===== src/rtl/round_sequencer.sv =====
// Memory-game round sequencer: replays a growing LED pattern from a
// pattern ROM, then checks the user's key presses against it.
module round_sequencer #(
  parameter int unsigned P_ON_CYC      = 25000000,
  parameter int unsigned P_OFF_CYC     = 12500000,
  parameter int unsigned P_TIMEOUT_CYC = 250000000,
  parameter int unsigned P_MAX_LEVEL   = 16
) (
  input  logic       clock_50,
  input  logic       reset,
  input  logic       start_i,
  input  logic [3:0] key_i,
  output logic [3:0] rom_addr_o,
  input  logic [3:0] rom_data_i,
  output logic [3:0] led_o,
  output logic [4:0] level_o,
  output logic       user_turn_o,
  output logic       win_o,
  output logic       lose_o,
  output logic [3:0] state_o
);

  localparam int unsigned C_A =
    (P_ON_CYC > P_OFF_CYC) ? P_ON_CYC : P_OFF_CYC;
  localparam int unsigned C_MAX =
    (C_A > P_TIMEOUT_CYC) ? C_A : P_TIMEOUT_CYC;
  localparam int unsigned CW = $clog2(C_MAX + 1);

  localparam logic [CW-1:0] ON_LAST  = CW'(P_ON_CYC - 1);
  localparam logic [CW-1:0] OFF_LAST = CW'(P_OFF_CYC - 1);
  localparam logic [CW-1:0] TMO_LAST = CW'(P_TIMEOUT_CYC - 1);
  localparam logic [4:0]    MAX_LVL  = 5'(P_MAX_LEVEL);

  typedef enum logic [3:0] {
    S_IDLE      = 4'd0,
    S_LOAD      = 4'd1,
    S_SHOW_ON   = 4'd2,
    S_SHOW_OFF  = 4'd3,
    S_FETCH     = 4'd4,
    S_WAIT_IN   = 4'd5,
    S_ROUND_GAP = 4'd6,
    S_WIN       = 4'd7,
    S_LOSE      = 4'd8
  } state_e;

  state_e        state_q, state_d;
  logic [3:0]    idx_q, idx_d;
  logic [4:0]    level_q, level_d;
  logic [3:0]    pat_q, pat_d;
  logic [CW-1:0] cnt_q, cnt_d;
  logic          sub_q, sub_d;
  logic [3:0]    key_prev_q, key_prev_d;
  logic [3:0]    led_q, led_d;
  logic          ut_q, ut_d;
  logic          win_q, win_d;
  logic          lose_q, lose_d;

  logic       press;
  logic       match;
  logic [3:0] pressed;
  logic [4:0] idx_inc;

  always_comb begin
    state_d    = state_q;
    idx_d      = idx_q;
    level_d    = level_q;
    pat_d      = pat_q;
    cnt_d      = cnt_q;
    sub_d      = sub_q;
    key_prev_d = key_i;
    pressed    = ~key_i;
    idx_inc    = {1'b0, idx_q} + 5'd1;
    // A press is the released-to-pressed edge, seen only while waiting.
    press      = (state_q == S_WAIT_IN) && (key_i != 4'hF)
                 && (key_prev_q == 4'hF);
    match      = (pressed == pat_q) && $onehot(pressed);

    unique case (state_q)
      S_IDLE, S_WIN, S_LOSE: begin
        if (start_i) begin
          state_d = S_LOAD;
          level_d = 5'd1;
          idx_d   = 4'd0;
          sub_d   = 1'b0;
          cnt_d   = '0;
        end
      end
      S_LOAD, S_FETCH: begin
        if (!sub_q) begin
          sub_d = 1'b1;
        end else begin
          sub_d   = 1'b0;
          pat_d   = rom_data_i;
          cnt_d   = '0;
          state_d = (state_q == S_LOAD) ? S_SHOW_ON : S_WAIT_IN;
        end
      end
      S_SHOW_ON: begin
        if (cnt_q == ON_LAST) begin
          cnt_d   = '0;
          state_d = S_SHOW_OFF;
        end else begin
          cnt_d = cnt_q + CW'(1);
        end
      end
      S_SHOW_OFF: begin
        if (cnt_q == OFF_LAST) begin
          cnt_d = '0;
          if (idx_inc == level_q) begin
            idx_d   = 4'd0;
            state_d = S_FETCH;
          end else begin
            idx_d   = idx_inc[3:0];
            state_d = S_LOAD;
          end
        end else begin
          cnt_d = cnt_q + CW'(1);
        end
      end
      S_WAIT_IN: begin
        if (press) begin
          cnt_d = '0;
          if (!match) begin
            state_d = S_LOSE;
          end else if (idx_inc < level_q) begin
            idx_d   = idx_inc[3:0];
            state_d = S_FETCH;
          end else if (level_q >= MAX_LVL) begin
            state_d = S_WIN;
          end else begin
            level_d = level_q + 5'd1;
            idx_d   = 4'd0;
            state_d = S_ROUND_GAP;
          end
        end else if (cnt_q == TMO_LAST) begin
          cnt_d   = '0;
          state_d = S_LOSE;
        end else begin
          cnt_d = cnt_q + CW'(1);
        end
      end
      S_ROUND_GAP: begin
        if (cnt_q == OFF_LAST) begin
          cnt_d   = '0;
          sub_d   = 1'b0;
          state_d = S_LOAD;
        end else begin
          cnt_d = cnt_q + CW'(1);
        end
      end
      default: begin
        state_d = S_IDLE;
      end
    endcase

    // Outputs follow the next state so they line up with state_o.
    led_d  = (state_d == S_SHOW_ON) ? pat_d : 4'd0;
    ut_d   = (state_d == S_FETCH) || (state_d == S_WAIT_IN);
    win_d  = (state_d == S_WIN);
    lose_d = (state_d == S_LOSE);
  end

  always_ff @(posedge clock_50) begin
    if (reset) begin
      state_q    <= S_IDLE;
      idx_q      <= 4'd0;
      level_q    <= 5'd1;
      pat_q      <= 4'd0;
      cnt_q      <= '0;
      sub_q      <= 1'b0;
      key_prev_q <= 4'hF;
      led_q      <= 4'd0;
      ut_q       <= 1'b0;
      win_q      <= 1'b0;
      lose_q     <= 1'b0;
    end else begin
      state_q    <= state_d;
      idx_q      <= idx_d;
      level_q    <= level_d;
      pat_q      <= pat_d;
      cnt_q      <= cnt_d;
      sub_q      <= sub_d;
      key_prev_q <= key_prev_d;
      led_q      <= led_d;
      ut_q       <= ut_d;
      win_q      <= win_d;
      lose_q     <= lose_d;
    end
  end

  assign rom_addr_o  = idx_q;
  assign state_o     = state_q;
  assign led_o       = led_q;
  assign level_o     = level_q;
  assign user_turn_o = ut_q;
  assign win_o       = win_q;
  assign lose_o      = lose_q;

endmodule


===== config.mk =====
export PLATFORM = ihp-sg13g2
export DESIGN_NAME = round_sequencer
export DESIGN_NICKNAME = d
export VERILOG_FILES = /design/src/rtl/round_sequencer.sv
export SDC_FILE = /design/constraint.sdc
export NUM_CORES = 1
export LEC_CHECK = 0
export ABC_AREA = 1
export CAP_MARGIN = 20
export CORE_MARGIN = 30
export CORE_UTILIZATION = 45
export CTS_BUF_LIST = sg13g2_buf_4 sg13g2_buf_8
export DETAILED_ROUTE_END_ITERATION = 8
export DONT_BUFFER_PORTS = 1
export PLACE_DENSITY = 0.59
export SETUP_SLACK_MARGIN = 0.4
export SKIP_LAST_GASP = 1
export SLEW_MARGIN = 10
export SYNTH_ARGS = -nofsm -noshare
export SYNTH_HDL_FRONTEND = slang
export SYNTH_SLANG_ARGS = --single-unit

===== constraint.sdc =====
create_clock -name clock_50 -period 1.5 [get_ports clock_50]
set_input_delay 0.375 -clock clock_50 [delete_from_list [all_inputs] [get_ports clock_50]]
set_output_delay 0.375 -clock clock_50 [all_outputs]
set_load 0.01 [all_outputs]

# After elaboration in Yosys (flattened, before gate mapping)
# Cells that the tools add are included.
# word_totals
in_bits	11
output_inout_bits	20
register_bits	57
elab_cells	108
# op_classes
n_eq_ne	30
add_sub_neg	6
bitwise_logic	2
reduce_logical	17
n_mux	40
n_lt_le_gt_ge	2
# ops
operator	n
$mux W28	6
$pmux W28 S5	1
$mux W4	17
$add A28 B1 Y28 const B	1
$eq A28 B24 Y1 const B	1
$eq A28 B25 Y1 const B	1
$eq A28 B28 Y1 const B	1
$eq A4 B3 Y1 const B	7
$mux W5	5
$pmux W4 S6	1
$ne A2 B2 Y1 const B	8
$eq A4 B2 Y1 const B	3
$eq A4 B4 Y1 const B	3
$pmux W4 S3	1
$reduce_and A6 Y1	2
$pmux W5 S2	1
$mux W3	2
$reduce_and A3 Y1	2
$reduce_bool A3 Y1	2
$reduce_or A2 Y1	3
$add A4 B1 Y5 const B	1
$add A5 B1 Y5 const B	1
$eq A5 B5 Y1	1
$ge A5 B5 Y1 const B	1
19 further kinds	25

# Depth between registers and ports, before layout
# Gate-level depths: netlist of run 1.
# logic_depth
word_depth	11
ltp_mapped	15
mapped_depth_nobuf	13

# Worst setup path after synthesis of run 1
# OpenSTA, ideal clock, no wires.
# synth_timing
kind	register -> register
startpoint	register state_q[0], in the netlist state_o[0]
endpoint	register cnt_q[21]
slack_ns	0.196
arrival_time_ns	1.179
path_buffers	1
path_stages_with_launch	12
setup_ns	0.125
required_time_ns	1.375
period_less_slack_ns	1.304
cell_sequence	dfrbpq_1 > nor2_1 > nand2_1 > o21ai_1 > buf_2 > nand2b_2 > inv_1 > nor2_2 > nand3b_1 > nor3_2 > xnor2_1 > nor2_1
# synth_via
elab_chain_cells	5
word_cells_on_any_way	20
classes_between	eq/ne (10); mux (2); reduce/logical (8)
# synth_lines
element	line_no	rtl
start: declaration	46	state_e state_q, state_d;
start signal: assignment	177	state_q <= state_d;
$eq A4 B3 Y1	74, 78	
$logic_and A1 B1 Y1	74	press = (state_q == S_WAIT_IN) && (key_i != 4'hF)
$logic_and A1 B1 Y1	75	&& (key_prev_q == 4'hF);
$mux W28	121	if (press) begin
$pmux W28 S5	78	unique case (state_q)
end signal: assignment	181	cnt_q <= cnt_d;
end: declaration	50	logic [CW-1:0] cnt_q, cnt_d;
# Several ways; a longest one is shown, not always the timed one.
# A chain may end at the register's enable or synchronous reset.

# Worst setup path after layout of run 1
# layout_timing
startpoint	register state_q[2], in the netlist state_o[2]
endpoint	register lose_q, in the netlist lose_o
# layout_via
elab_chain_cells	6
word_cells_on_any_way	23
classes_between	eq/ne (9); mux (9); reduce/logical (5)
# layout_lines
element	line_no	rtl
$eq A4 B3 Y1	74, 78	
$logic_and A1 B1 Y1	74	
$logic_and A1 B1 Y1	75	
$mux W4	121	
$pmux W4 S6 *	78	
$eq A4 B4 Y1 *	160	lose_d = (state_d == S_LOSE);
end signal: assignment	187	lose_q <= lose_d;
end: declaration	56	logic lose_q, lose_d;
# Mark *: on every way between the ends. The rest lies on a longest branch, timed or not.

==> results of run 1 <==
synthesized netlist by cell type, types with 4 or more instances:
cell type	n	share of area, %
nand3b_1	4	0.83
inv_1	55	4.9
nor2b_1	13	1.9
o21ai_1	28	4.1
nor2b_2	6	1.2
nand4_1	5	0.89
nand3_1	31	4.6
dfrbpq_1	56	45
buf_1	6	0.71
nand2_2	9	1.6
nor2_1	49	5.8
nand2b_1	12	1.8
nor2_2	6	1.1
nand2_1	87	10
and2_1	4	0.59
nor3_1	31	4.6
a21oi_1	36	5.3
cell families (layout without fill, tap and decap cells):
group,after synthesis,count (layout)
AO/OA/AOI/OAI,67,67
buffers and inverters,68,212
other,1,56
XOR/XNOR,5,5
flip-flops,56,56
AND/OR/NAND/NOR,266,266
cells in the final DEF (no fill, tap or decap), drive strengths merged:
cell,instances
buf,147
nand2,96
inv,65
tiehi,56
dfrbpq,56
nor2,55
a21oi,36
nor3,33
nand3,31
o21ai,28
nor2b,19
nand2b,13
nand4,5
nand3b,4
and2,4
xnor2,3
xor2,2
and3,2
a21o,2
nor4,2
a221oi,1
or2,1
or3,1
per-layer routing:
metal / part of all wire (%) / routed length [um] / vias to the layer above
Metal4: 6.5 / 909 / 0
Metal1: - / - / 1882
Metal5: 0 / 0 / -
Metal3: 39 / 5450 / 150
Metal2: 54 / 7527 / 1535
worst max-delay path: cells and delay by family (launching register included):
kind,cells,cell delay [ns]
buf+inv,9,0.62
flops,1,0.24
compound gates,2,0.25
simple gates,3,0.23
worst paths after layout:
| kind | startpoint | endpoint | slack (ns) |
|---|---|---|---|
| max | state_o[2] | lose_o | 0.05 |
| min | reset | level_o[3] | 0.18 |
| max reg2reg | state_o[2] | lose_o | 0.05 |
| min reg2reg | sub_q | sub_q | 0.30 |
state kept, by name (all words and copies together) (netlist names):
register,count
key_prev_q,4
led_o,4
state_o,3
cnt_q,28
lose_o,1
sub_q,1
rom_addr_o,4
win_o,1
level_o,5
user_turn_o,1
pat_q,4
cell type report:
type,instances,share of cell area [%]
Multi-Input combinational cell,338,41.41
Sequential cell,56,33.31
Inverter,58,4.398
Clock inverter,7,0.4572
Clock buffer,9,1.568
Tie cell,56,4.877
Timing Repair Buffer,138,13.98
power groups by stage:
stage	sequential [mW]	combinational, mW	clock, mW
floorplan	2.17	0.490	0
global placement	2.18	0.633	0
detailed placement	2.18	0.639	0
CTS	2.14	0.757	0.606
global route	2.15	1.08	0.661
finish	2.15	0.991	0.578
what timing repair did:
item / 4_1_cts / 5_1_grt
endpoints found under the setup margin: 52 / 52
pin swaps: 49 / 54
resized for setup: 68 / 65
gates cloned: 0 / 0
setup buffers: 85 / 25
through the flow:
step / cell area (um2) / setup slack (ns) / setup TNS (ns) / std cells
floorplan: 6681 / 0.2066 / 0 / 518
global placement: 6780 / -0.01052 / -0.01052 / 536
detailed placement: 6780 / 0.007252 / 0 / 536
CTS: 7840 / 0.1149 / 0 / 637
global route: 8334 / -0.03183 / -0.2803 / 662
finish: 8334 / 0.04621 / 0 / 662
==> metrics.md, run 1 <==
| Metric | Value |
|---|---|
| Num CTS Buffers | `9` |
| # diodes | `0` |
| Sequential Power Share | `between 50% and 60%` |
| Worst path max stage delay | `around 0.24 ns` |
| CP max stage cell | `dfrbpq_2` |
| Global-route track usage on Metal4 | `less than 1%` |
| Metal2 Resource Use GR | `between 10% and 20%` |
| Routability cong. | `between 0.4 and 0.5` |
| Unrepaired setup endpoints after global routing | `yes` |
| Post-route ant nets | `0` |
| Die area | `around 0.031 mm2` |
| Starting Density | `46.52%` |
| Slew Limit Headroom | `88.32%` |
| Internal power | `around 2.8 mW` |
| Post-synthesis compound-gate area fraction | `approximately a tenth` |
| Final slew viol count | `0` |
| Die width | `around 180 um` |
| Post-layout minimum cycle time | `about 1.5 ns` |
| Critical path cell sequence | `nand2_2, o21ai_1, nand2b_2, inv_2, buf_1, buf_1, buf_1, buf_1, buf_1, buf_1, buf_1, buf_1, nand2_2, a21oi_2` |
| Net Sw Power | `approximately 0.95 mW` |
| DRT Pass-1 Iters | `4` |
| P&R area growth vs syn | `36.01%` |
| CTS Hold Buffers Added | `0` |
| GRT overflow | `0` |
| Remaining DRCs | `0` |
| Multi-input logic area | `between 0.003 and 0.004 mm2` |
| Final hold vios | `0` |
| Period utilization | `96.92%` |
| Routed wire per std cell | `about 21 um` |
| Net Sw Frac | `around 25%` |
| Worst-Skew Late Latency | `0.24 ns` |
| Syn Std Cell Area | `between 0.006 and 0.007 mm2` |
| CP arrival | `approximately 1.6 ns` |
| Num rows | `30` |
| # Taps | `0` |
| First-pass GRT wire length | `roughly 21 mm` |
| Post-Syn Instances | `roughly 460` |
| Synth Flop Type | `dfrbpq_1` |
| Clock Pin Slew Worst Setup and Hold Paths | `roughly 0.06 ns` |
| Seq. cell area | `0.002776 mm2` |
| Ports | `31` |
| Clock skew | `just over 0.009 ns` |
| Mux cell area share after synthesis | `0%` |
| Simple-gate share of the synthesized area | `37.10%` |
| CTS Buffer Depth | `2` |
| Worst Hold Margin | `between 0.15 and 0.2 ns` |
| PortBufs | `0` |
| Final core utilization | `63.26%` |
| Share of layout cells above drive strength 1 | `around 31%` |
| Largest net degree at the start of global routing | `14` |
| HP Class | `in -> reg` |
| Critical Path RT | `1.62 ns` |
| Reg2Reg Depth | `14` |
| Hold depth | `1` |
| F_max | `0.6879 GHz` |
| Kind of end point of the critical path | `flop` |
| Fillers | `717` |
| Vias | `roughly 3600` |
| Setup CP Type | `reg -> reg` |
| Worst setup SP type | `flop` |
| Die Height | `~180 um` |
| DR vias/cell | `~5.4` |
| Yosys Warn Count | `1` |
| Tightest Pin Transition | `between 0.2 and 0.3 ns` |
| Pleak | `roughly 340 nW` |
| Avg Cell Area, Syn | `13.23 um2` |
| Cell mode on critical path | `buf_1` |
| Vias in the first global route | `about 3400` |
| Max rail drop VDD | `6497 uV` |
| Root buf cell | `buf_4` |
| Initial antenna violation count | `0` |
| CTS sink cnt | `56` |
| Pwr Total | `between 3 and 4 mW` |
| Final setup fails | `0` |
| Core Footprint | `0.01317 mm2` |
| DR iter-0 viols | `201` |
| Combinational power share | `between 20% and 30%` |
| Pins over their fanout limit | `0` |
| Post-Route WL | `approximately 14 mm` |
| Maxcap violations | `0` |
| GRT Metal3 Usage | `~8.5%` |
| CTS tree | `built` |
| Largest family of logic cells by synthesized area | `simple AND/OR/NAND/NOR gates` |
| Clk pwr share | `between 15 and 20%` |
| CTS H-tree depth | `3` |
| Sequential-to-total area share from yosys stat | `44.77%` |
| Gr busiest metal | `Metal2` |
| Outcome | `finished clean` |
| XOR/XNOR share of the synthesized area | `roughly 1.2%` |
| Fin nets | `668` |
| Power per cell area | `roughly 450 mW/mm2` |
| GR Util All Layers | `between 5 and 6%` |
| Detailed placer's ending HPWL | `about 9.6 mm` |
| Yosys reg bits | `56` |
| CP max FO | `5` |
| Synth cell types | `32` |
No activity file was read; power rests on OpenSTA's default activity.
==> inputs of run 2 (changes only) <==
Settings changed: MAX_ROUTING_LAYER set to Metal4.
==> metrics.md, run 2 (synthesis results as in run 1) <==
| Metric | Value |
|---|---|
| Outcome | `finished clean (unchanged)` |
| Final slew viol count | `0 (unchanged)` |
| Detailed placer's ending HPWL | `9.594 mm (unchanged)` |
| Slew Limit Headroom | `88.98% (was 88.32%)` |
| DRT Pass-1 Iters | `4 (unchanged)` |
| R2r startpoint | `state_o[2] (unchanged)` |
| Post-route ant nets | `0 (unchanged)` |
| CTS sink cnt | `56 (unchanged)` |
| Post-layout minimum cycle time | `1.443 ns (was 1.454 ns)` |
| Routability cong. | `0.6021 (was 0.4891)` |
| Largest net degree at the start of global routing | `14 (unchanged)` |
| PortBufs | `0 (unchanged)` |
| Root buf cell | `buf_4 (unchanged)` |
| # Taps | `0 (unchanged)` |
| Final core utilization | `62.96% (was 63.26%)` |
| # diodes | `0 (unchanged)` |
| Critical Path RT | `1.61 ns (was 1.62 ns)` |
| First-pass GRT wire length | `21.02 mm (was 21.00 mm)` |
| Final Instance Count excl. Fillers | `661 (was 662)` |
| Pins over their fanout limit | `0 (unchanged)` |
| Period utilization | `96.21% (was 96.92%)` |
| Power per cell area | `445.0 mW/mm2 (was 446.0 mW/mm2)` |
| Final setup fails | `0 (unchanged)` |
| GRT overflow | `0 (unchanged)` |
| HP Class | `in -> reg (unchanged)` |
| CTS Hold Buffers Added | `0 (unchanged)` |
| Reg2Reg Depth | `12 (was 14)` |
| F_max | `0.6929 GHz (was 0.6879 GHz)` |
| Vias in the first global route | `3385 (was 3361)` |
| Remaining DRCs | `0 (unchanged)` |
| Num CTS Buffers | `9 (unchanged)` |
| Die Height | `176.7 um (unchanged)` |
| Die width | `176.7 um (unchanged)` |
| Clock Pin Slew Worst Setup and Hold Paths | `0.06 ns (about the same)` |
| Share of layout cells above drive strength 1 | `30.71% (was 30.66%)` |
| Setup CP Type | `reg -> reg (unchanged)` |
| Pwr Total | `3.691 mW (was 3.717 mW)` |
| Maxcap violations | `0 (unchanged)` |
| Commonest cells after routing, fill and taps aside | `buf_1 (104), tiehi (56), nand2_2 (49), inv_1 (47), nand2_1 (47) (was buf_1 (105), tiehi (56), nand2_2 (51), inv_1 (49), nand2_1 (45))` |
| RR Endpoint | `cnt_q[14] (was lose_o)` |
| CTS tree | `built (unchanged)` |
| GR Util All Layers | `8.083% (was 5.839%)` |
| Initial antenna violation count | `0 (unchanged)` |
| DR iter-0 viols | `219 (was 201)` |
| Unrepaired setup endpoints after global routing | `yes (unchanged)` |
| Pleak | `341.7 nW (was 341.1 nW)` |
| Hold_sp | `reset (unchanged)` |
| CTS H-tree depth | `3 (unchanged)` |
| Ports | `31 (unchanged)` |
| Hold depth | `1 (unchanged)` |
| Internal reg-to-reg setup slack | `0.06 ns (was 0.05 ns)` |
| CP max FO | `8 (was 5)` |
| Die area | `0.03122 mm2 (unchanged)` |
| Fin nets | `667 (was 668)` |
| Kind of end point of the critical path | `flop (unchanged)` |
| Tightest Pin Transition | `0.2763 ns (was 0.2930 ns)` |
| Max rail drop VDD | `6920 uV (was 6497 uV)` |
| Dpl cells | `536 (unchanged)` |
| Most flops, register | `cnt_q (unchanged)` |
| CTS Buffer Depth | `2 (unchanged)` |
| Vias | `3538 (was 3567)` |
| Worst setup SP type | `flop (unchanged)` |
| Core Footprint | `0.01317 mm2 (unchanged)` |
| Post-Route WL | `14.00 mm (was 13.89 mm)` |
| Num rows | `30 (unchanged)` |
| Worst-Skew Late Latency | `0.24 ns (about the same)` |
| Routed wire per std cell | `21.18 um (was 20.98 um)` |
| Final hold vios | `0 (unchanged)` |
| Starting Density | `46.52% (unchanged)` |
| Endpoint, Worst Hold | `level_o[3] (unchanged)` |
| Max reg flops | `28 (unchanged)` |
| CP arrival | `1.55 ns (was 1.57 ns)` |
| Clock skew | `0.008956 ns (was 0.009137 ns)` |
| Commonest non-fill, non-tap cell in the layout | `buf_1 (unchanged)` |
| P&R area growth vs syn | `35.36% (was 36.01%)` |
| DR vias/cell | `5.352 (was 5.388)` |
[run 2: cell count changes in the layout (fill, tap and decap cells not counted), sizes merged]
cell,before,now
buf,147,146
[run 2: layout make-up]
class                   instances  area, um2
repair buffers                137       1123
multi-input cells             338       3442
inverters                      58      377.4
clock inverters                 7      38.10
tie cells                      56      406.4
fillers                       721       4879
clock buffers                   9      130.6
flip-flops and latches         56       2776
[run 2: how the worst max path moves through the flow]
stage                    start          to  depth (start not counted)  slack (ns)
finish              state_o[2]   cnt_q[14]                         12        0.06
global route        state_o[2]      lose_o                         14       -0.04
CTS                 state_o[1]   cnt_q[14]                         11        0.11
detailed placement  state_o[2]   cnt_q[27]                         11       0.007
global placement    state_o[2]   cnt_q[27]                         11       -0.01
floorplan               lose_o  level_o[2]                         13        0.21
[run 2: critical path, cell delays in order, from the launching register on]
cell and delay [ns]:
dfrbpq_2 0.24, nand2_2 0.09, o21ai_1 0.18, nand2b_2 0.10
inv_2 0.04, buf_2 0.07, nor2_2 0.03, buf_8 0.08
buf_8 0.08, nand2_1 0.07, o21ai_1 0.09, buf_2 0.14
nor3_2 0.10
[run 2: stage by stage]
step           cell area (um2)  setup WS (ns)  TNS [ns]  hold WS, ns
2_1_floorplan             6681         0.2066         0       0.2745
3_3_place_gp              6780       -0.01052  -0.01052       0.2941
3_5_place_dp              6780       0.007252         0       0.2932
4_1_cts                   7840         0.1149         0       0.1713
5_1_grt                   8294       -0.04131   -0.3292       0.1509
6_report                  8294        0.05680         0       0.1793
[run 2: what timing repair did]
| item | 4_1_cts | 5_1_grt |
|---|---|---|
| setup endpoints to repair | 52 | 52 |
| gates cloned | 0 | 0 |
| resized for setup | 68 | 63 |
| pin swaps | 49 | 53 |
| setup buffers | 85 | 24 |
[run 2: layer usage]
metal   wire length, um  global-route usage [%]  vias up  share of wire, %
Metal5                0                       -        -                 0
Metal3             5395                   8.478      129                39
Metal1                -                       -     1881                 -
Metal4              787                  0.1289        0               5.6
Metal2             7821                   15.53     1528                56
[run 2: power breakdown]
part	total, mW	switching [mW]	internal [mW]
Clock	0.580	0.343	0.236
Sequential	2.15	0.0477	2.10
Combinational	0.964	0.559	0.405
Total	3.69	0.950	2.74
==> inputs of run 3 (changes only) <==
Settings changed: ABC_AREA 1 to not set, MAX_ROUTING_LAYER Metal4 to not set.
==> metrics.md, run 3 <==
| Metric | Value |
|---|---|
| Worst Hold Margin | `0.1899 ns (was 0.1793 ns)` |
| Reg2Reg Depth | `8 (was 12)` |
| Final core utilization | `60.09% (was 62.96%)` |
| DR vias/cell | `5.340 (was 5.352)` |
| # diodes | `0 (unchanged)` |
| P&R area growth vs syn | `31.63% (was 35.36%)` |
| Pleak | `401.9 nW (was 341.7 nW)` |
| Final Instance Count excl. Fillers | `655 (was 661)` |
| Num rows | `32 (was 30)` |
| Commonest cells after routing, fill and taps aside | `buf_1 (101), tiehi (56), nor2_1 (43), dfrbpq_1 (37), inv_1 (30) (was buf_1 (104), tiehi (56), nand2_2 (49), inv_1 (47), nand2_1 (47))` |
| Synth Flop Type | `dfrbpq_1 (unchanged)` |
| Routed wire per std cell | `21.14 um (was 21.18 um)` |
| Synth cell types | `34 (was 32)` |
| Die width | `182.1 um (was 176.7 um)` |
| WL Metal2 | `8.070 mm (was 7.821 mm)` |
| Post-layout minimum cycle time | `1.471 ns (was 1.443 ns)` |
| Vias in the first global route | `3593 (was 3385)` |
| Area after DPL | `0.007584 mm2 (was 0.006780 mm2)` |
| Routed wl Metal4 | `268 um (was 787 um)` |
| CTS H-tree depth | `3 (unchanged)` |
| Metal3 routed WL | `5.508 mm (was 5.395 mm)` |
| Internal power | `2.544 mW (was 2.740 mW)` |
| CTS Buffer Depth | `2 (unchanged)` |
| Post-Route WL | `13.85 mm (was 14.00 mm)` |
| Tightest Pin Transition | `0.2513 ns (was 0.2763 ns)` |
| Power per cell area | `361.4 mW/mm2 (was 445.0 mW/mm2)` |
| # Taps | `0 (unchanged)` |
| Most flops, register | `cnt_q (unchanged)` |
| Post-route ant nets | `0 (unchanged)` |
| Synth top area share | `40.91% (was 44.77%)` |
| Ports | `31 (unchanged)` |
| Sequential-to-total area share from yosys stat | `40.91% (was 44.77%)` |
| Vias | `3498 (was 3538)` |
| Largest area contributor in the netlist | `dfrbpq_1 (unchanged)` |
| Detailed placer's ending HPWL | `10.26 mm (was 9.594 mm)` |
| Syn Std Cell Area | `0.006706 mm2 (was 0.006127 mm2)` |
| Net Sw Frac | `20.22% (was 25.75%)` |
| Clk pwr share | `18.4% (was 15.7%)` |
| Final setup fails | `0 (unchanged)` |
| Final slew viol count | `0 (unchanged)` |
| Most frequent cell after synthesis | `nor2_1 (was nand2_1)` |
| DR iter-0 viols | `112 (was 219)` |
| HP Class | `in -> reg (unchanged)` |
| Hold depth | `1 (unchanged)` |
| Setup CP Type | `reg -> reg (unchanged)` |
| Num CTS Buffers | `9 (unchanged)` |
| Routability cong. | `0.4983 (was 0.6021)` |
| Clock skew | `0.008522 ns (was 0.008956 ns)` |
| Starting Density | `45.65% (was 46.52%)` |
| Yosys Warn Count | `1 (unchanged)` |
| F_max | `0.6799 GHz (was 0.6929 GHz)` |
| Critical Path RT | `1.63 ns (was 1.61 ns)` |
| Initial antenna violation count | `0 (unchanged)` |
| Max reg flops | `28 (unchanged)` |
| Max rail drop VDD | `4638 uV (was 6920 uV)` |
| CTS sink cnt | `56 (unchanged)` |
| PortBufs | `0 (unchanged)` |
| Die Height | `182.1 um (was 176.7 um)` |
| Core Footprint | `0.01469 mm2 (was 0.01317 mm2)` |
| Sequential Power Share | `64.1% (was 58.2%)` |
| Net Sw Power | `0.6451 mW (was 0.9504 mW)` |
| Outcome | `finished clean (unchanged)` |
| Commonest non-fill, non-tap cell in the layout | `buf_1 (unchanged)` |
| Slew Limit Headroom | `89.98% (was 88.98%)` |
| Final hold vios | `0 (unchanged)` |
| DRT Pass-1 Iters | `4 (unchanged)` |
| Ranking of synthesized cells by area | `dfrbpq_1 (41%), nor2_1 (6.3%), xor2_1 (3.5%) (was dfrbpq_1 (45%), nand2_1 (10%), nor2_1 (5.8%))` |
| Commonest cells in the netlist | `nor2_1 (58), dfrbpq_1 (56), nand2_1 (30), a21oi_1 (25), inv_1 (25) (was nand2_1 (87), dfrbpq_1 (56), inv_1 (55), nor2_1 (49), a21oi_1 (36))` |
| Combinational power share | `17.5% (was 26.1%)` |
| Pins over their fanout limit | `0 (unchanged)` |
| Setup TNS Final | `0 ns (unchanged)` |
| Remaining DRCs | `0 (unchanged)` |
| CTS tree | `built (unchanged)` |
| Share of layout cells above drive strength 1 | `23.66% (was 30.71%)` |
| Die area | `0.03315 mm2 (was 0.03122 mm2)` |
| Yosys reg bits | `56 (unchanged)` |
| GR Util All Layers | `5.474% (was 8.083%)` |
| Fin nets | `661 (was 667)` |
| CP arrival | `1.60 ns (was 1.55 ns)` |
| CP max FO | `4 (was 8)` |
| Worst-Skew Late Latency | `0.24 ns (about the same)` |
| Largest net degree at the start of global routing | `32 (was 14)` |
| Dpl cells | `574 (was 536)` |
| Kind of end point of the critical path | `flop (unchanged)` |
| Worst setup SP type | `flop (unchanged)` |
| Clock Pin Slew Worst Setup and Hold Paths | `0.06 ns (about the same)` |
| Root buf cell | `buf_4 (unchanged)` |
| Post-Syn Instances | `467 (was 463)` |
| Unrepaired setup endpoints after global routing | `yes (unchanged)` |
| First-pass GRT wire length | `21.74 mm (was 21.02 mm)` |
| Avg Cell Area, Syn | `14.36 um2 (was 13.23 um2)` |
| Post-route cell area | `0.008827 mm2 (was 0.008294 mm2)` |
| GRT overflow | `0 (unchanged)` |
| Period utilization | `98.06% (was 96.21%)` |
| Maxcap violations | `0 (unchanged)` |
[run 3: logic make-up (layout without fill, tap and decap cells)]
group,count (synthesis),count (layout),synth area share [%]
other cells,1,56,0.1082
simple gates,250,250,34.90
mux,5,5,1.353
xor+xnor,26,26,5.628
buf+inv,57,190,6.115
compound gates,72,72,10.98
flops,56,56,40.91
[run 3: final timing paths]
kind	startpoint	end	slack [ns]
max	cnt_q[9]	rom_addr_o[1]	0.03
min reg2reg	pat_q[0]	pat_q[0]	0.34
min	reset	cnt_q[0]	0.19
max reg2reg	cnt_q[9]	rom_addr_o[1]	0.03
[run 3: critical path, stage by stage, from the launching register on]
cell      delay [ns]
dfrbpq_1        0.18
or4_1           0.24
nor4_2          0.11
nand4_1         0.16
o21ai_1         0.17
buf_1           0.11
and4_2          0.20
nor3_1          0.05
or3_1           0.14
[run 3: layer usage]
layer   track usage, %  share of wire, %  vias up
Metal1               -                 -     1961
Metal2           14.35                58     1490
Metal3           8.219                40       47
Metal4               0               1.9        0
Metal5               0                 0        -
[run 3: timing repair]
item / CTS / global route
setup buffers: 49 / 16
gates resized for setup: 73 / 46
pin swaps: 56 / 45
hold buffers: 0 / 0
setup endpoints to repair: 55 / 57
endpoints found under the hold margin: 0 / 0
gates cloned: 0 / 0
[run 3: power groups by stage]
stage	Clock, mW	Sequential [mW]	Combinational, mW
after global routing	0.659	2.04	0.606
after global placement	0	2.07	0.383
final	0.587	2.04	0.558
after CTS	0.607	2.04	0.512
after floorplan	0	2.07	0.289
after detailed placement	0	2.07	0.384
[run 3: through the flow]
step,power [mW],worst slack [ns]
2_1_floorplan,2.356,0.04625
3_3_place_gp,2.454,-0.01898
3_5_place_dp,2.456,-0.07738
4_1_cts,3.161,0.03467
5_1_grt,3.307,-0.1112
6_report,3.190,0.02914
[run 3: layout make-up]
type                       count  area [um2]
fill                         836        5862
multi-input combinational    353        3868
sequential                    56        2778
timing repair buffer         149        1466
tie                           56       406.4
inverter                      25       139.7
clock buffer                   9       130.6
clock inverter                 7       38.10
